The PDK used here is IHP SG13G2 with a modified .lib file: the timing, capacitance and power values were changed, while the .lef, .gds and wire RC files are unchanged. All results below are for the modified .lib, and differ from what the original PDK gives.

### config.mk
export PLATFORM = ihp-sg13g2
export DESIGN_NAME = uart_tx
export DESIGN_NICKNAME = d
export VERILOG_FILES = /design/src/rtl/uart_pkg.sv /design/src/rtl/uart_baud_cnt.sv /design/src/rtl/uart_tx.sv
export SDC_FILE = /design/constraint.sdc
export NUM_CORES = 1
export LEC_CHECK = 0
export BUFFER_PORTS_ARGS = -buffer_cell sg13g2_buf_2
export CORE_MARGIN = 35
export CORE_UTILIZATION = 40
export CTS_CLUSTER_SIZE = 7
export DETAILED_ROUTE_END_ITERATION = 6
export LIB_FILES = /design/modified/sg13g2_stdcell_typ_1p20V_25C.lib
export PLACE_DENSITY = 0.59
export SLEW_MARGIN = 10
export SYNTH_ARGS = -nofsm -noshare
export SYNTH_HDL_FRONTEND = slang
export SYNTH_SLANG_ARGS = --single-unit
### constraint.sdc
create_clock -name clk -period 1.6 [get_ports clk]
set_clock_uncertainty 0.1 [all_clocks]
set_input_delay 0.08 -clock clk [delete_from_list [all_inputs] [get_ports clk]]
set_output_delay 0.08 -clock clk [all_outputs]
set_load 0.02 [all_outputs]
### src/rtl/uart_pkg.sv
// Shared UART definitions: FSM state encoding and frame constants.
// The transmitter uses these now, and a future receiver is meant to reuse them.
package uart_pkg;
    localparam int UART_DATA_BITS    = 8;
    localparam int UART_CLKS_PER_BIT = 16;

    typedef enum logic [1:0] {IDLE, START, DATA, STOP} uart_state_t;
endpackage

### src/rtl/uart_baud_cnt.sv
// Bit-period timer. It counts 0..CLKS_PER_BIT-1 while run is high and is held at 0 otherwise.
// bit_done is high on the last cycle of each bit.
module uart_baud_cnt #(
    parameter int CLKS_PER_BIT = 16
) (
    input  logic clk,
    input  logic reset,
    input  logic run,
    output logic bit_done
);
    localparam int CW = (CLKS_PER_BIT > 1) ? $clog2(CLKS_PER_BIT) : 1;
    localparam logic [CW-1:0] LAST = CW'(CLKS_PER_BIT - 1);

    logic [CW-1:0] cnt;

    always_ff @(posedge clk or posedge reset) begin
        if (reset)
            cnt <= '0;
        else if (!run || cnt == LAST)
            cnt <= '0;
        else
            cnt <= cnt + CW'(1);
    end

    assign bit_done = run && (cnt == LAST);
endmodule

### src/rtl/uart_tx.sv
// 8N1 UART transmitter with a valid/ready byte input.
// All outputs are driven from flops, so tx is glitch-free and in_ready/busy depend only on state.
module uart_tx
    import uart_pkg::*;
#(
    parameter int CLKS_PER_BIT = UART_CLKS_PER_BIT,
    parameter int DATA_BITS    = UART_DATA_BITS
) (
    input  logic                 clk,
    input  logic                 reset,
    input  logic [DATA_BITS-1:0] in_data,
    input  logic                 in_valid,
    output logic                 in_ready,
    output logic                 tx,
    output logic                 busy
);
    if (CLKS_PER_BIT < 2 || CLKS_PER_BIT > 65535) begin : g_bad_cpb
        $error("uart_tx: CLKS_PER_BIT must be in 2..65535");
    end
    if (DATA_BITS != 8) begin : g_bad_bits
        $error("uart_tx: DATA_BITS must be 8");
    end

    uart_state_t          state;
    logic [DATA_BITS-1:0] shreg;
    logic [2:0]           bit_idx;
    logic                 bit_done;

    uart_baud_cnt #(.CLKS_PER_BIT(CLKS_PER_BIT)) u_baud (
        .clk      (clk),
        .reset    (reset),
        .run      (state != IDLE),
        .bit_done (bit_done)
    );

    always_ff @(posedge clk or posedge reset) begin
        if (reset) begin
            state    <= IDLE;
            shreg    <= '0;
            bit_idx  <= '0;
            tx       <= 1'b1;
            in_ready <= 1'b1;
            busy     <= 1'b0;
        end else begin
            case (state)
                IDLE: if (in_valid && in_ready) begin
                    shreg    <= in_data;
                    bit_idx  <= '0;
                    state    <= START;
                    tx       <= 1'b0;
                    in_ready <= 1'b0;
                    busy     <= 1'b1;
                end
                START: if (bit_done) begin
                    state   <= DATA;
                    bit_idx <= '0;
                    tx      <= shreg[0];
                end
                DATA: if (bit_done) begin
                    shreg <= shreg >> 1;
                    if (bit_idx == 3'(DATA_BITS - 1)) begin
                        state <= STOP;
                        tx    <= 1'b1;
                    end else begin
                        // The next bit is bit 1 of the register before this shift takes effect.
                        bit_idx <= bit_idx + 3'd1;
                        tx      <= shreg[1];
                    end
                end
                STOP: if (bit_done) begin
                    state    <= IDLE;
                    tx       <= 1'b1;
                    in_ready <= 1'b1;
                    busy     <= 1'b0;
                end
                default: state <= IDLE;
            endcase
        end
    end
endmodule

### ihp-sg13g2_excerpts/config.mk
# Excerpt of ihp-sg13g2/config.mk
# A value set with ?= is a default, which the design's own settings replace.
export DONT_USE_CELLS += \
sg13g2_lgcp_1 \
sg13g2_sighold \
sg13g2_slgcp_1 \
sg13g2_dfrbp_2
export IO_PLACER_V ?= Metal2
export IO_PLACER_H ?= Metal3
export CORE_MARGIN ?= 17.5
export PLACE_DENSITY ?= 0.65
export MIN_ROUTING_LAYER    ?= Metal2
export MAX_ROUTING_LAYER    ?= Metal5
### ihp-sg13g2_excerpts/tech.lef
# Excerpt of ihp-sg13g2/lef/sg13g2_tech.lef
LAYER Metal2
  TYPE ROUTING ;
  DIRECTION VERTICAL ;
  PITCH 0.48 ;
  WIDTH 0.20 ;
END Metal2
LAYER Metal3
  TYPE ROUTING ;
  DIRECTION HORIZONTAL ;
  PITCH 0.42 ;
  WIDTH 0.20 ;
END Metal3
LAYER Metal4
  TYPE ROUTING ;
  DIRECTION VERTICAL ;
  PITCH 0.48 ;
  WIDTH 0.20 ;
END Metal4
LAYER Metal5
  TYPE ROUTING ;
  DIRECTION HORIZONTAL ;
  PITCH 0.42 ;
  WIDTH 0.20 ;
END Metal5
# Excerpt of ihp-sg13g2/lef/sg13g2_stdcell.lef
SITE CoreSite
  CLASS CORE ;
  SIZE 0.48 BY 3.78 ;
END CoreSite
### ihp-sg13g2_excerpts/setRC.tcl
# Excerpt of ihp-sg13g2/setRC.tcl
# kohm/um and pF/um, for estimates until the routed wires are extracted.
set_layer_rc -layer Metal2 -resistance 2.53519E-03 -capacitance 1.69121E-04
set_layer_rc -layer Metal3 -resistance 1.54329E-03 -capacitance 1.82832E-04
set_layer_rc -layer Metal4 -resistance 6.31424E-04 -capacitance 1.66454E-04
set_layer_rc -layer Metal5 -resistance 6.84051E-04 -capacitance 8.57431E-05
set_wire_rc -signal -resistance 2.07259E-03 -capacitance 1.73072E-04
set_wire_rc -clock -resistance 2.48603E-03 -capacitance 1.44812E-04
### ihp-sg13g2_excerpts/modified/cells.lib
/* modified .lib (not the original values) */
/* Excerpt of the modified library that the flow read. It holds, for a selection of cell families,
   the type with the most instances after synthesis of the first run. It also covers part of the
   worst setup path after synthesis of the first run. Delay tables are given for some arcs of that
   path, cut to the rows and columns near its slews and loads. Of an arc's conditions, only those
   that set its delay on the path are kept. The other tables are samples, cut to their first index
   points. Everything else is left out. */
/* /design/modified/sg13g2_stdcell_typ_1p20V_25C.lib (modified) */
library (sg13g2_stdcell_typ_1p20V_25C) {
  delay_model : table_lookup;
  capacitive_load_unit (1,pf);
  leakage_power_unit : "1pW";
  time_unit : "1ns";
  voltage_unit : "1V";
  nom_voltage : 1.2;
  power_lut_template (POWER_7x7ds1) {
    variable_1 : input_transition_time;
    variable_2 : total_output_net_capacitance;
  }
  lu_table_template (TIMING_DELAY_7x7ds1) {
    variable_1 : input_net_transition;
    variable_2 : total_output_net_capacitance;
  }
  power_lut_template (passive_POWER_7x1ds1) {
    variable_1 : input_transition_time;
  }
  cell (sg13g2_a21o_1) {
    area : 12.7008;
    pin (X) {
      direction : "output";
      function : "((A1*A2)+B1)";
      timing () {
        related_pin : "B1";
        timing_sense : positive_unate;
        timing_type : combinational;
        when : "(A1 * !A2)";
        cell_rise (TIMING_DELAY_7x7ds1) {
          index_1 ("0.0186, 0.0966");
          index_2 ("0.001, 0.0234");
          values ( \
            "0.077754, 0.175198", \
            "0.127814, 0.227552" \
          );
        }
      }
    }
    pin (A1) {
      direction : "input";
      capacitance : 0.00277193;
      rise_capacitance : 0.00276418;
      fall_capacitance : 0.00277969;
    }
    pin (A2) {
      direction : "input";
      capacitance : 0.00286349;
      rise_capacitance : 0.00290842;
      fall_capacitance : 0.00281855;
    }
    pin (B1) {
      direction : "input";
      capacitance : 0.00268426;
      rise_capacitance : 0.00274988;
      fall_capacitance : 0.00261866;
    }
  }
  cell (sg13g2_a221oi_1) {
    area : 14.5152;
    cell_leakage_power : 143.649;
    pin (Y) {
      direction : "output";
      function : "!((A1*A2)+(B1*B2)+C1)";
      internal_power () {
        related_pin : "C1";
        rise_power (POWER_7x7ds1) {
          index_1 ("0.0186, 0.0966, 0.174");
          index_2 ("0.001, 0.0234");
          values ( \
            "0.00607051, 0.00657949", \
            "0.00583712, 0.00619021", \
            "0.00605637, 0.00619827" \
          );
        }
      }
    }
    pin (A1) {
      direction : "input";
      capacitance : 0.00302588;
      rise_capacitance : 0.00300008;
      fall_capacitance : 0.00305169;
    }
    pin (A2) {
      direction : "input";
      capacitance : 0.00306252;
      rise_capacitance : 0.00311178;
      fall_capacitance : 0.00301327;
    }
    pin (B1) {
      direction : "input";
      capacitance : 0.00298302;
      rise_capacitance : 0.00297453;
      fall_capacitance : 0.00299151;
    }
    pin (B2) {
      direction : "input";
      capacitance : 0.003081;
      rise_capacitance : 0.00314695;
      fall_capacitance : 0.00301506;
    }
    pin (C1) {
      direction : "input";
      capacitance : 0.00291302;
      rise_capacitance : 0.00299204;
      fall_capacitance : 0.002834;
    }
  }
  cell (sg13g2_and3_1) {
    area : 12.7008;
    cell_leakage_power : 86.5306;
    pin (X) {
      direction : "output";
      function : "(A*B*C)";
      timing () {
        related_pin : "A";
        timing_sense : positive_unate;
        timing_type : combinational;
        cell_rise (TIMING_DELAY_7x7ds1) {
          index_1 ("0.0186, 0.0966");
          index_2 ("0.001, 0.0234, 0.039");
          values ( \
            "0.0988904, 0.182059, 0.230418", \
            "0.13387, 0.2176, 0.266276" \
          );
        }
      }
    }
    pin (A) {
      direction : "input";
      capacitance : 0.00238358;
      rise_capacitance : 0.00237688;
      fall_capacitance : 0.00239026;
    }
    pin (B) {
      direction : "input";
      capacitance : 0.00236355;
      rise_capacitance : 0.00240314;
      fall_capacitance : 0.00232395;
    }
    pin (C) {
      direction : "input";
      capacitance : 0.00237113;
      rise_capacitance : 0.00242201;
      fall_capacitance : 0.00232025;
    }
  }
  cell (sg13g2_buf_4) {
    area : 14.5152;
    cell_leakage_power : 209.159;
    pin (X) {
      direction : "output";
      function : "A";
      timing () {
        related_pin : "A";
        timing_sense : positive_unate;
        timing_type : combinational;
        cell_fall (TIMING_DELAY_7x7ds1) {
          index_1 ("0.0186, 0.0966, 0.174");
          index_2 ("0.001, 0.0936");
          values ( \
            "0.104282, 0.211499", \
            "0.166741, 0.275642", \
            "0.207957, 0.320341" \
          );
        }
      }
    }
    pin (A) {
      direction : "input";
      capacitance : 0.00351704;
      rise_capacitance : 0.00366624;
      fall_capacitance : 0.00336785;
    }
  }
  cell (sg13g2_buf_8) {
    area : 23.5872;
    pin (X) {
      direction : "output";
      function : "A";
      timing () {
        related_pin : "A";
        timing_sense : positive_unate;
        timing_type : combinational;
        cell_rise (TIMING_DELAY_7x7ds1) {
          index_1 ("0.0186, 0.0966");
          index_2 ("0.001, 0.1872, 0.312");
          values ( \
            "0.0933036, 0.214947, 0.288205", \
            "0.156443, 0.280051, 0.35306" \
          );
        }
      }
    }
    pin (A) {
      direction : "input";
      capacitance : 0.00813749;
      rise_capacitance : 0.00827341;
      fall_capacitance : 0.00800158;
    }
  }
  cell (sg13g2_dfrbpq_1) {
    area : 48.9888;
    cell_leakage_power : 403.308;
    pin (Q) {
      direction : "output";
      function : "IQ";
      timing () {
        related_pin : "CLK";
        timing_sense : non_unate;
        timing_type : rising_edge;
        cell_rise (TIMING_DELAY_7x7ds1) {
          index_1 ("0.0186, 0.0966");
          index_2 ("0.001, 0.0234");
          values ( \
            "0.176633, 0.250358", \
            "0.219088, 0.293463" \
          );
        }
      }
    }
    pin (CLK) {
      direction : "input";
      capacitance : 0.00218805;
      rise_capacitance : 0.00234579;
      fall_capacitance : 0.00200402;
      internal_power () {
        rise_power (passive_POWER_7x1ds1) {
          index_1 ("0.0186, 0.0966");
          values ( \
            "0.0175644, 0.0169502" \
          );
        }
      }
    }
    pin (D) {
      direction : "input";
      capacitance : 0.0011215;
      rise_capacitance : 0.00111353;
      fall_capacitance : 0.00112948;
    }
    pin (RESET_B) {
      direction : "input";
      capacitance : 0.00401846;
      rise_capacitance : 0.00402631;
      fall_capacitance : 0.00401192;
    }
    ff (IQ,IQN) {
      clear : "RESET_B'";
      clocked_on : "CLK";
      next_state : "D";
    }
  }
  cell (sg13g2_inv_1) {
    area : 5.4432;
    cell_leakage_power : 30.2415;
    pin (Y) {
      direction : "output";
      function : "!(A)";
      timing () {
        related_pin : "A";
        timing_sense : negative_unate;
        timing_type : combinational;
        cell_rise (TIMING_DELAY_7x7ds1) {
          index_1 ("0.0186, 0.0966");
          index_2 ("0.001, 0.0234");
          values ( \
            "0.027968, 0.11546", \
            "0.0541734, 0.173235" \
          );
        }
      }
    }
    pin (A) {
      direction : "input";
      capacitance : 0.00324022;
      rise_capacitance : 0.0032987;
      fall_capacitance : 0.00318175;
    }
  }
  cell (sg13g2_nand2_1) {
    area : 7.2576;
    cell_leakage_power : 48.7474;
    pin (Y) {
      direction : "output";
      function : "!(A*B)";
    }
    pin (A) {
      direction : "input";
      capacitance : 0.00227988;
      rise_capacitance : 0.00231284;
      fall_capacitance : 0.00224693;
    }
    pin (B) {
      direction : "input";
      capacitance : 0.00235271;
      rise_capacitance : 0.00244586;
      fall_capacitance : 0.00225956;
    }
  }
  cell (sg13g2_nand2_2) {
    area : 10.8864;
    pin (Y) {
      direction : "output";
      function : "!(A*B)";
      timing () {
        related_pin : "B";
        timing_sense : negative_unate;
        timing_type : combinational;
        cell_fall (TIMING_DELAY_7x7ds1) {
          index_1 ("0.0966, 0.174");
          index_2 ("0.001, 0.0468, 0.078");
          values ( \
            "0.0871804, 0.258633, 0.360789", \
            "0.107504, 0.306589, 0.413373" \
          );
        }
      }
    }
    pin (A) {
      direction : "input";
      capacitance : 0.00441738;
      rise_capacitance : 0.00449053;
      fall_capacitance : 0.00434423;
    }
    pin (B) {
      direction : "input";
      capacitance : 0.00451337;
      rise_capacitance : 0.00470232;
      fall_capacitance : 0.00432442;
    }
  }
  cell (sg13g2_nor2_1) {
    area : 7.2576;
    cell_leakage_power : 84.582;
    pin (Y) {
      direction : "output";
      function : "!(A+B)";
      internal_power () {
        related_pin : "B";
        rise_power (POWER_7x7ds1) {
          index_1 ("0.0186, 0.0966, 0.174");
          index_2 ("0.001, 0.0234, 0.039");
          values ( \
            "0.00328496, 0.00389937, 0.00390306", \
            "0.00316228, 0.00352688, 0.00357911", \
            "0.00338889, 0.00349435, 0.00352235" \
          );
        }
      }
    }
    pin (A) {
      direction : "input";
      capacitance : 0.00352719;
      rise_capacitance : 0.00349413;
      fall_capacitance : 0.00356025;
    }
    pin (B) {
      direction : "input";
      capacitance : 0.00338611;
      rise_capacitance : 0.00347161;
      fall_capacitance : 0.00330059;
    }
  }
  cell (sg13g2_nor2b_2) {
    area : 12.7008;
    pin (Y) {
      direction : "output";
      function : "!(A+!B_N)";
      timing () {
        related_pin : "B_N";
        timing_sense : positive_unate;
        timing_type : combinational;
        cell_rise (TIMING_DELAY_7x7ds1) {
          index_1 ("0.0186, 0.0966");
          index_2 ("0.001, 0.0468, 0.078");
          values ( \
            "0.12962, 0.35307, 0.501237", \
            "0.192364, 0.41601, 0.564646" \
          );
        }
      }
    }
    pin (A) {
      direction : "input";
      capacitance : 0.00657911;
      rise_capacitance : 0.00676046;
      fall_capacitance : 0.00639778;
    }
    pin (B_N) {
      direction : "input";
      capacitance : 0.00310935;
      rise_capacitance : 0.00316102;
      fall_capacitance : 0.00305767;
    }
  }
  cell (sg13g2_o21ai_1) {
    area : 9.072;
    cell_leakage_power : 83.5824;
    pin (Y) {
      direction : "output";
      function : "!((A1+A2)*B1)";
      timing () {
        related_pin : "A1";
        timing_sense : negative_unate;
        timing_type : combinational;
        cell_rise (TIMING_DELAY_7x7ds1) {
          index_1 ("0.0186, 0.0966, 0.174");
          index_2 ("0.001, 0.0234, 0.039");
          values ( \
            "0.0922413, 0.308605, 0.456758", \
            "0.131581, 0.353324, 0.501867", \
            "0.15716, 0.391596, 0.540683" \
          );
        }
      }
    }
    pin (A1) {
      direction : "input";
      capacitance : 0.00262981;
      rise_capacitance : 0.00270206;
      fall_capacitance : 0.00255756;
    }
    pin (A2) {
      direction : "input";
      capacitance : 0.00260567;
      rise_capacitance : 0.00275148;
      fall_capacitance : 0.00245985;
    }
    pin (B1) {
      direction : "input";
      capacitance : 0.00250351;
      rise_capacitance : 0.0025737;
      fall_capacitance : 0.00243332;
    }
  }
  cell (sg13g2_or2_1) {
    area : 9.072;
    cell_leakage_power : 103.406;
    pin (X) {
      direction : "output";
      function : "(A+B)";
      timing () {
        related_pin : "A";
        timing_sense : positive_unate;
        timing_type : combinational;
        cell_rise (TIMING_DELAY_7x7ds1) {
          index_1 ("0.0186, 0.0966");
          index_2 ("0.001, 0.0234");
          values ( \
            "0.0913141, 0.198192", \
            "0.151519, 0.259245" \
          );
        }
      }
    }
    pin (A) {
      direction : "input";
      capacitance : 0.00224656;
      rise_capacitance : 0.00223796;
      fall_capacitance : 0.00225515;
    }
    pin (B) {
      direction : "input";
      capacitance : 0.00209038;
      rise_capacitance : 0.00213755;
      fall_capacitance : 0.0020432;
    }
  }
  cell (sg13g2_xnor2_1) {
    area : 14.5152;
    cell_leakage_power : 99.3312;
    pin (Y) {
      direction : "output";
      function : "!(A^B)";
      timing () {
        related_pin : "A";
        timing_sense : non_unate;
        timing_type : combinational;
        cell_rise (TIMING_DELAY_7x7ds1) {
          index_1 ("0.0186, 0.0966, 0.174");
          index_2 ("0.001, 0.0234");
          values ( \
            "0.0603797, 0.206921", \
            "0.090951, 0.242627", \
            "0.109942, 0.273467" \
          );
        }
      }
    }
    pin (A) {
      direction : "input";
      capacitance : 0.00624019;
      rise_capacitance : 0.00627703;
      fall_capacitance : 0.00620335;
    }
    pin (B) {
      direction : "input";
      capacitance : 0.00564802;
      rise_capacitance : 0.00567167;
      fall_capacitance : 0.00562438;
    }
  }
}
The following results are with the modified .lib, not the original.
**Cells and area after synthesis of the first run, for the excerpt's cell types**

Instances and area:

| cell type | number | area of all instances (µm²) |
|---|---|---|
| dfrbpq_1 | 20 | 979.8 |
| inv_1 | 17 | 92.5 |
| nor2_1 | 16 | 116.1 |
| a221oi_1 | 7 | 101.6 |
| nand2_1 | 6 | 43.5 |
| o21ai_1 | 4 | 36.3 |
| buf_4 | 3 | 43.5 |
| a21o_1 | 3 | 38.1 |
| nor2b_2 | 3 | 38.1 |
| buf_8 | 2 | 47.2 |
| xnor2_1 | 2 | 29.0 |
| and3_1 | 2 | 25.4 |
| nand2_2 | 1 | 10.9 |
| or2_1 | 1 | 9.1 |
| other types (11) | 22 | 232.1 |
| total | 109 | 1843.3 |

**Cell delays on the worst setup path before layout of the first run**

No wires, ideal clock.

- Kind: flip-flop to flip-flop
- Clock arrival at the launching flip-flop: 0.0000 ns

Arcs:

| cell type | pins | edge in and out | input slew (ns) | load capacitance (pF) | arc delay (ns) |
|---|---|---|---|---|---|
| dfrbpq_1 | CLK->Q | rise->rise | 0.0000 | 0.0150 | 0.2123 |
| buf_8 | A->X | rise->rise | 0.0799 | 0.0316 | 0.1632 |
| nor2b_2 | B_N->Y | rise->rise | 0.0531 | 0.0104 | 0.2031 |
| nand2_2 | B->Y | rise->fall | 0.1119 | 0.0064 | 0.1122 |
| buf_4 | A->X | fall->fall | 0.0631 | 0.0312 | 0.1752 |
| o21ai_1 | A1->Y | fall->rise | 0.0661 | 0.0028 | 0.1334 |
| a21o_1 | B1->X | rise->rise | 0.0955 | 0.0011 | 0.1276 |

- Arrival time: 1.1269 ns
- Required time: 1.3643 ns
- Path slack: 0.2374 ns

The following results are with the modified .lib, not the original.
==> results of run 1 <==
[worst reg2reg max path, stage delays in order (launching register included)]
cell      delay [ns]
dfrbpq_1        0.28
nor2_2          0.12
nor2b_2         0.28
buf_1           0.20
buf_1           0.17
a221oi_1        0.13
[cells in the mapped netlist]
| cell type | count | area, um^2 |
|---|---|---|
| dfrbpq_1 | 20 | 980 |
| nor2b_2 | 3 | 38.1 |
| nand2_1 | 6 | 43.5 |
| xor2_1 | 2 | 29.0 |
| nor2_2 | 1 | 10.9 |
| and3_1 | 2 | 25.4 |
| a22oi_1 | 3 | 32.5 |
| o21ai_1 | 4 | 36.3 |
| nor3_1 | 1 | 9.07 |
| nand3_1 | 3 | 27.2 |
| nor2_1 | 16 | 116 |
| a21o_1 | 3 | 38.1 |
| inv_1 | 17 | 92.5 |
| xnor2_1 | 2 | 29.0 |
| a221oi_1 | 7 | 102 |
| nor2b_1 | 1 | 9.07 |
| nand3b_1 | 1 | 12.7 |
| or2_1 | 1 | 9.07 |
| nand2b_2 | 1 | 14.5 |
| and4_1 | 1 | 14.5 |
| nand2b_1 | 5 | 45.4 |
| buf_4 | 3 | 43.5 |
| a21oi_1 | 3 | 27.2 |
| nand2_2 | 1 | 10.9 |
| buf_8 | 2 | 47.2 |
[report_power, final]
part	internal, mW	switching (mW)	total [mW]
Clock	0.0972	0.0906	0.188
Combinational	0.0290	0.0105	0.0395
Sequential	0.998	0	0.998
[stage by stage]
step,power (mW),instance area [um^2]
after global placement,1.04,1940
after floorplan,1.03,1840
after global routing,1.25,2140
after detailed placement,1.04,1940
final,1.23,2140
after CTS,1.23,2120
[logic make-up after synthesis]
logic type / count (synthesis) / synth area share
AOI/OAI and AO/OA: 20 / 0.128
xor gates and xnor gates: 4 / 0.0315
buffers and inverters: 22 / 0.0994
DFF: 20 / 0.532
and+or+nand+nor: 43 / 0.210
[registers in the layout, summed over array words and instances, names as in the netlist]
signal,count
busy,1
state,2
shreg,8
tx,1
bit_idx,3
u_baud.cnt,4
in_ready,1
[repair_timing]
action,in CTS,in global routing
setup endpoints to repair,0,3
hold endpoints to repair,8,0
setup buffers,0,3
resized for setup,0,2
hold buffers,8,0
[worst min-delay path by stage]
stage	startpoint	endpoint	slack [ns]	cells after the start
final	in_valid	in_ready	0.07	4
after CTS	in_valid	in_ready	0.06	4
after floorplan	in_data[7]	shreg[7]	0.11	2
after global placement	in_data[7]	shreg[7]	0.23	3
after detailed placement	in_data[7]	shreg[7]	0.23	3
after global routing	in_valid	in_ready	0.07	4
[cell type report]
cell class                 instances  area (um^2)
fill                             258         2210
sequential                        20          980
multi-input combinational         67          680
timing repair buffer              33          343
inverter                          17         92.5
clock buffer                       5         45.4
[routing by layer]
metal | vias to the layer above | global-route usage | part of all wire
Metal5 | - | 0 | 0
Metal4 | 0 | 0 | 0.0061
Metal3 | 4 | 0.0363 | 0.41
Metal2 | 327 | 0.0551 | 0.59
Metal1 | 438 | - | -
==> flow_metrics.py, run 1 <==
metrics = {
    "status": {
        "status": "finished clean",
    },
    "die": {
        "die_h_um": 138,
        "tapCellCount": 0,
        "io_pins": 14,
        "die_w_um": 138,
        "rows": 17,
        "initial_core_util": 0.424,
        "die_area_um2": 19000,
        "core_um2": 4350,
    },
    "sta": {
        "worst_pin_slew_ns": 0.265,
        "finalCritPeriodShare": 0.902,
        "holdWs_ns": 0.0651,
        "slew_viol_final": 0,
        "rsz0062_at_grt": "false",
        "final_hold_viol_count": 0,
        "max_slew_margin": 0.894,
        "finalCriticalPeriod_ns": 1.44,
        "setup_viol": 0,
        "final.setup.tns_ns": 0,
        "timing.final.ws_setup_ns": 0.156,
        "drv_fanout": 0,
        "max_freq_ghz": 0.693,
    },
    "place": {
        "hpwl_um": 2220,
        "placedCellCount": 126,
        "pre_cts_slack_ns": 0.130,
        "portBuffers": 13,
        "place_congestion": 0.473,
    },
    "grt": {
        "antenna_found_initial": 0,
        "grtUsageTotal": 0.0224,
        "grt_pass1_vias": 808,
        "gr-total-overflow": 0,
        "grt_max_degree": 9,
        "grt_pass1_wl_um": 4720,
    },
    "layout": {
        "final_nets": 155,
        "final_common_cell": "buf_2",
        "final_cells": 142,
        "final_core_util": 0.492,
        "drive_gt1_frac": 0.197,
        "num_antenna_cells": 0,
        "layout_common_cells": "buf_2, dfrbpq_1, inv_1, nor2_1",
        "syn_to_final_growth_pct": 16.1,
    },
    "cts": {
        "clock-root-buffer": "buf_2",
        "numCtsBuffers": 5,
        "cts_tree": "done",
        "htree_levels": 2,
        "worstSkewPairLatency_ns": 0.34,
        "clk_pin_slew_ns": 0.09,
        "clock_sinks": 20,
        "cts_buffer_depth": 2,
    },
    "detailed_routing": {
        "wl_metal3_um": 1210,
        "route.metal4.wl_um": 18,
        "viasPerCell": 5.42,
        "vias": 769,
        "drc": 0,
        "drt-initial-drc-count": 24,
        "wire_per_inst_um": 20.9,
        "wl_metal2_um": 1740,
        "drt_first_pass_iters": 4,
        "wirelength_um": 2970,
        "drtAntennaViolNets": 0,
    },
    "yosys": {
        "syn_nets": 120,
        "avgSynthCellArea_um2": 16.9,
        "ys_seq_area_frac": 0.532,
        "synth_area_um2": 1840,
        "postSynthCellCount": 109,
        "yosys_register_bits": 20,
        "yosysWarningCount": 1,
        "synth_cell_types": 25,
    },
    "min_path": {
        "min_path_type": "in2reg",
    },
    "job": {
        "drv_cap": 0,
    },
    "critical_path": {
        "start_kind": "register",
        "r2r_start": "state[0]",
        "end_kind": "register",
        "cp.arrival_ns": 1.53,
        "critPathSlowestCell": "dfrbpq_1",
        "crit_path_start": "state[0]",
        "cp_cell_sequence": "nor2_2, nor2b_2, buf_1, buf_1, a221oi_1",
        "slowest_delay_ns": 0.28,
        "critPathBufInv": 2,
        "timing.rr.end": "shreg[2]",
        "path_max_fanout": 5,
        "crit_end": "shreg[2]",
        "crit_cells": 5,
        "crit_top_cell": "buf_1",
        "rrSetupSlack_ns": 0.16,
        "reg2reg_depth": 5,
        "crit_family": "simple AND/OR/NAND/NOR gates",
        "cp.required_ns": 1.68,
        "crit_type": "reg2reg",
    },
    "power_and_ir_drop": {
        "ir_worst_vdd_mv": 2.47,
        "power_density_nw_per_um2": 572,
        "p_leak_nw": 95.5,
    },
}
Note: power is estimated with default switching activity, not from simulation.
==> inputs of run 2 (changes only) <==
--- a/config.mk
+++ b/config.mk
@@ -11,7 +11,7 @@
 export CTS_CLUSTER_SIZE = 7
 export DETAILED_ROUTE_END_ITERATION = 6
 export LIB_FILES = /design/modified/sg13g2_stdcell_typ_1p20V_25C.lib
-export PLACE_DENSITY = 0.59
+export PLACE_DENSITY = 0.65
 export SLEW_MARGIN = 10
 export SYNTH_ARGS = -nofsm -noshare
 export SYNTH_HDL_FRONTEND = slang
The following results are with the modified .lib, not the original.
==> flow_metrics.py, run 2 (synthesis results as in run 1) <==
metrics = {
    "place": {
        "portBuffers": 13,
        "postPlaceCellArea_um2": 1930,
        "place_congestion": 0.468,
        "hpwl_um": 2290,
    },
    "critical_path": {
        "critPathSlowestCell": "dfrbpq_1",
        "path_max_fanout": 8,
        "cp.arrival_ns": 1.58,
        "crit_type": "reg2reg",
        "end_kind": "register",
        "critPathBufInv": 1,
        "r2r_start": "state[1]",
        "crit_cells": 5,
        "timing.rr.end": "shreg[1]",
        "reg2reg_depth": 5,
        "cp_cell_sequence": "nor2b_2, nand2_2, buf_2, nor2_1, a221oi_1",
        "start_kind": "register",
        "cp.required_ns": 1.67,
        "slowest_delay_ns": 0.32,
        "rrSetupSlack_ns": 0.1,
        "crit_family": "simple AND/OR/NAND/NOR gates",
    },
    "sta": {
        "max_slew_margin": 0.898,
        "setup_viol": 0,
        "final.setup.tns_ns": 0,
        "max_freq_ghz": 0.665,
        "holdWs_ns": 0.0737,
        "drv_fanout": 0,
        "finalCriticalPeriod_ns": 1.50,
        "worst_pin_slew_ns": 0.256,
        "finalCritPeriodShare": 0.940,
        "final_hold_viol_count": 0,
        "slew_viol_final": 0,
        "rsz0062_at_grt": "false",
    },
    "die": {
        "initial_core_util": 0.424,
        "rows": 17,
        "die_h_um": 138,
        "core_um2": 4350,
        "die_area_um2": 19000,
        "die_w_um": 138,
        "io_pins": 14,
        "tapCellCount": 0,
    },
    "layout": {
        "final_common_cell": "buf_2",
        "num_antenna_cells": 0,
        "reg_top3": "shreg (8), u_baud.cnt (4), bit_idx (3)",
        "drive_gt1_frac": 0.199,
        "layout_common_cells": "buf_2, dfrbpq_1, inv_1, nor2_1, dlygate4sd3_1",
        "largest_register_ffs": 8,
        "final_nets": 154,
        "design_area_um2": 2130,
        "syn_to_final_growth_pct": 15.7,
        "regMostFlops": "shreg",
    },
    "status": {
        "status": "finished clean",
    },
    "min_path": {
        "hold_depth": 4,
        "min_path_type": "in2reg",
        "hold_end": "in_ready",
        "hp-start": "in_valid",
    },
    "cts": {
        "clk_pin_slew_ns": 0.10,
        "clock-root-buffer": "buf_2",
        "numCtsBuffers": 5,
        "clock_sinks": 20,
        "cts_tree": "done",
        "cts_buffer_depth": 2,
        "worstSkewPairLatency_ns": 0.35,
        "htree_levels": 2,
    },
    "power_and_ir_drop": {
        "ir_worst_vdd_mv": 2.70,
        "totalPowerFinal_mw": 1.23,
        "power_density_nw_per_um2": 576,
        "p_leak_nw": 96.2,
    },
    "detailed_routing": {
        "drt_first_pass_iters": 2,
        "vias": 789,
        "drt-initial-drc-count": 12,
        "viasPerCell": 5.60,
        "drc": 0,
        "wirelength_um": 3070,
        "drtAntennaViolNets": 0,
        "wire_per_inst_um": 21.8,
    },
    "job": {
        "drv_cap": 0,
    },
    "grt": {
        "antenna_found_initial": 0,
        "grt_pass1_vias": 740,
        "grtUsageTotal": 0.0219,
        "grt_pass1_wl_um": 4660,
        "grt_max_degree": 9,
        "gr-total-overflow": 0,
    },
}
[run 2: cell count changes in the layout (fill, tap and decap cells not counted), sizes merged]
cell,before,now
buf,30,29
[run 2: cell type report]
| cell class | instances | area (um^2) |
|---|---|---|
| repair buffers | 32 | 336 |
| clock buffers | 5 | 45.4 |
| multi-input cells | 67 | 680 |
| inverters | 17 | 92.5 |
| flip-flops and latches | 20 | 980 |
| fillers | 257 | 2220 |
[run 2: routing by layer]
metal / up-vias / wire [um] / track usage
Metal2: 343 / 1940 / 0.0627
Metal5: - / 0 / 0
Metal4: 0 / 27 / 0
Metal1: 436 / - / -
Metal3: 10 / 1110 / 0.0287
[run 2: worst reg2reg max path, delay by kind of cell (launching register included)]
family | cells | stage delay [ns]
compound gates | 1 | 0.08
buf+inv | 1 | 0.25
flops | 1 | 0.32
simple gates | 3 | 0.58
[run 2: per-stage QoR]
stage	setup WS [ns]	utilization	instances
finish	0.0953	0.491	141
global route	0.00767	0.491	141
CTS	0.0479	0.485	138
detailed placement	0.0944	0.444	125
global placement	0.133	0.444	125
floorplan	0.237	-	109
[run 2: where the power goes]
| group | switching (mW) | internal (mW) |
|---|---|---|
| Sequential | 0 | 0.998 |
| Clock | 0.0931 | 0.0972 |
| Combinational | 0.0111 | 0.0290 |
[run 2: timing repair]
item / in CTS / in global routing
resized for setup: 0 / 2
setup endpoints to repair: 0 / 10
setup buffers: 0 / 3
hold endpoints to repair: 8 / 0
hold buffers: 8 / 0
[run 2: how the worst max path moves through the flow]
| stage | startpoint | to | slack (ns) |
|---|---|---|---|
| floorplan | state[1] | bit_idx[1] | 0.24 |
| global placement | state[1] | shreg[0] | 0.13 |
| detailed placement | state[1] | shreg[6] | 0.09 |
| CTS | state[1] | shreg[4] | 0.05 |
| global route | state[1] | shreg[6] | 0.008 |
| finish | state[1] | shreg[1] | 0.1 |
==> inputs of run 3 (changes only) <==
--- a/config.mk
+++ b/config.mk
@@ -6,12 +6,15 @@
 export NUM_CORES = 1
 export LEC_CHECK = 0
 export BUFFER_PORTS_ARGS = -buffer_cell sg13g2_buf_2
+export CELL_PAD_IN_SITES_DETAIL_PLACEMENT = 0
+export CELL_PAD_IN_SITES_GLOBAL_PLACEMENT = 1
 export CORE_MARGIN = 35
 export CORE_UTILIZATION = 40
+export CTS_CLUSTER_DIAMETER = 50
 export CTS_CLUSTER_SIZE = 7
 export DETAILED_ROUTE_END_ITERATION = 6
 export LIB_FILES = /design/modified/sg13g2_stdcell_typ_1p20V_25C.lib
-export PLACE_DENSITY = 0.65
+export PLACE_DENSITY = 0.77
 export SLEW_MARGIN = 10
 export SYNTH_ARGS = -nofsm -noshare
 export SYNTH_HDL_FRONTEND = slang
The following results are with the modified .lib, not the original.
==> flow_metrics.py, run 3 (synthesis results as in run 1) <==
metrics = {
    "status": {
        "status": "finished clean",
    },
    "sta": {
        "finalCritPeriodShare": 0.920,
        "slew_viol_final": 0,
        "finalCriticalPeriod_ns": 1.47,
        "rsz0062_at_grt": "false",
        "max_slew_margin": 0.878,
        "final.setup.tns_ns": 0,
        "final_hold_viol_count": 0,
        "drv_fanout": 0,
        "setup_viol": 0,
        "max_freq_ghz": 0.679,
        "worst_pin_slew_ns": 0.307,
    },
    "cts": {
        "clock_sinks": 20,
        "cts_tree": "done",
        "htree_levels": 2,
        "worstSkewPairLatency_ns": 0.33,
        "numCtsBuffers": 5,
        "clock-root-buffer": "buf_2",
        "clk_pin_slew_ns": 0.09,
        "cts_buffer_depth": 2,
    },
    "layout": {
        "drive_gt1_frac": 0.211,
        "syn_to_final_growth_pct": 16.8,
        "regMostFlops": "shreg",
        "final_nets": 155,
        "reg_top3": "shreg (8), u_baud.cnt (4), bit_idx (3)",
        "final_common_cell": "buf_2",
        "largest_register_ffs": 8,
        "num_antenna_cells": 0,
        "layout_common_cells": "buf_2, dfrbpq_1, inv_1, nor2_1, dlygate4sd3_1",
        "final_core_util": 0.495,
        "fillers": 259,
    },
    "detailed_routing": {
        "viasPerCell": 5.58,
        "wirelength_um": 2990,
        "vias": 792,
        "wl_metal2_um": 1810,
        "wire_per_inst_um": 21.0,
        "wl_metal3_um": 1150,
        "drtAntennaViolNets": 0,
        "drt-initial-drc-count": 33,
        "drc": 0,
        "drt_first_pass_iters": 4,
        "route.metal4.wl_um": 33,
    },
    "place": {
        "portBuffers": 13,
        "hpwl_um": 2320,
        "place_congestion": 0.468,
    },
    "die": {
        "initial_core_util": 0.424,
        "tapCellCount": 0,
        "die_area_um2": 19000,
        "die_w_um": 138,
        "io_pins": 14,
        "core_um2": 4350,
        "rows": 17,
        "die_h_um": 138,
    },
    "critical_path": {
        "slowest_delay_ns": 0.28,
        "crit_type": "reg2reg",
        "cp_cell_sequence": "buf_1, nand2b_1, o21ai_1, a21oi_1, a21o_1",
        "crit_family": "compound AO/OA/AOI/OAI gates",
        "start_kind": "register",
        "critPathSlowestCell": "buf_1",
        "end_kind": "register",
        "critPathBufInv": 1,
        "cp.arrival_ns": 1.58,
        "cp.required_ns": 1.71,
        "path_max_fanout": 8,
    },
    "power_and_ir_drop": {
        "p_clk_frac": 0.149,
        "power_density_nw_per_um2": 569,
        "pwr-share-comb": 0.034,
        "intPower_mw": 1.13,
        "swShare": 0.0783,
        "seqPwrFrac": 0.817,
        "ir_worst_vdd_mv": 8.26,
        "switchingPower_mw": 0.0959,
        "p_leak_nw": 95.0,
    },
    "grt": {
        "grt_pass1_vias": 832,
        "grtUsageTotal": 0.0223,
        "grt_pass1_wl_um": 4870,
        "grt_max_degree": 9,
        "gr-total-overflow": 0,
        "antenna_found_initial": 0,
    },
    "job": {
        "drv_cap": 0,
    },
    "min_path": {
        "min_path_type": "in2reg",
    },
}
==> run 3: cell count changes in the layout (fill, tap and decap cells not counted) <==
cell / delta
and4_1: -1
buf_1: +1
and4_2: +1
dfrbpq_2: +2
dfrbpq_1: -2
buf_2: -1
dlygate4sd3_1: +1
==> run 3: power groups by stage <==
stage,sequential (mW),clock (mW),combinational (mW)
after floorplan,1.02,0,0.00603
after global placement,1.02,0,0.0219
after detailed placement,1.02,0,0.0218
after CTS,0.998,0.191,0.0420
after global routing,0.998,0.206,0.0439
final,1.00,0.183,0.0415
==> run 3: area by class of cell <==
class                   instances  area (um^2)  area share
multi-input cells              67          682       0.317
repair buffers                 33          350       0.163
flip-flops and latches         20          983       0.457
inverters                      17         92.5      0.0430
clock buffers                   5         45.4      0.0211
==> run 3: worst reg2reg max path, stage by stage, from the launching register on <==
cell and delay (ns):
dfrbpq_2 0.26, buf_1 0.28, nand2b_1 0.15, o21ai_1 0.18
a21oi_1 0.17, a21o_1 0.21
==> run 3: layer usage <==
metal / GRT usage / share of wire / vias to the layer above
Metal5: 0 / 0 / -
Metal2: 0.0588 / 0.60 / 345
Metal4: 0 / 0.011 / 0
Metal3: 0.0332 / 0.38 / 8
Metal1: - / - / 439
==> run 3: path summary, 6_finish.rpt <==
check / startpoint / slack [ns] / end / depth (start not counted)
min in group asynchronous: reset / 0.63 / u_baud.cnt[0] / 3
max: state[1] / 0.13 / bit_idx[1] / 5
max in group asynchronous: reset / 0.32 / shreg[3] / 4
min reg2reg: u_baud.cnt[0] / 0.27 / u_baud.cnt[0] / 1
max reg2reg: state[1] / 0.13 / bit_idx[1] / 5
min: in_valid / 0.08 / in_ready / 4
==> run 3: metrics by stage <==
stage,setup WS (ns),cell area [um^2],std cells,hold WS (ns),power [mW]
CTS,0.0608,2130,140,0.0704,1.23
detailed placement,0.106,1940,126,0.259,1.04
global placement,0.108,1940,126,0.255,1.04
global route,0.00962,2150,142,0.0859,1.25
finish,0.128,2150,142,0.0773,1.23
floorplan,0.237,1840,109,0.106,1.03
==> run 3: repair_timing <==
item                       in CTS  in global routing
hold endpoints to repair       10                  0
resized for setup               0                  4
setup endpoints to repair       0                  8
setup buffers                   0                  2
hold buffers                    9                  0
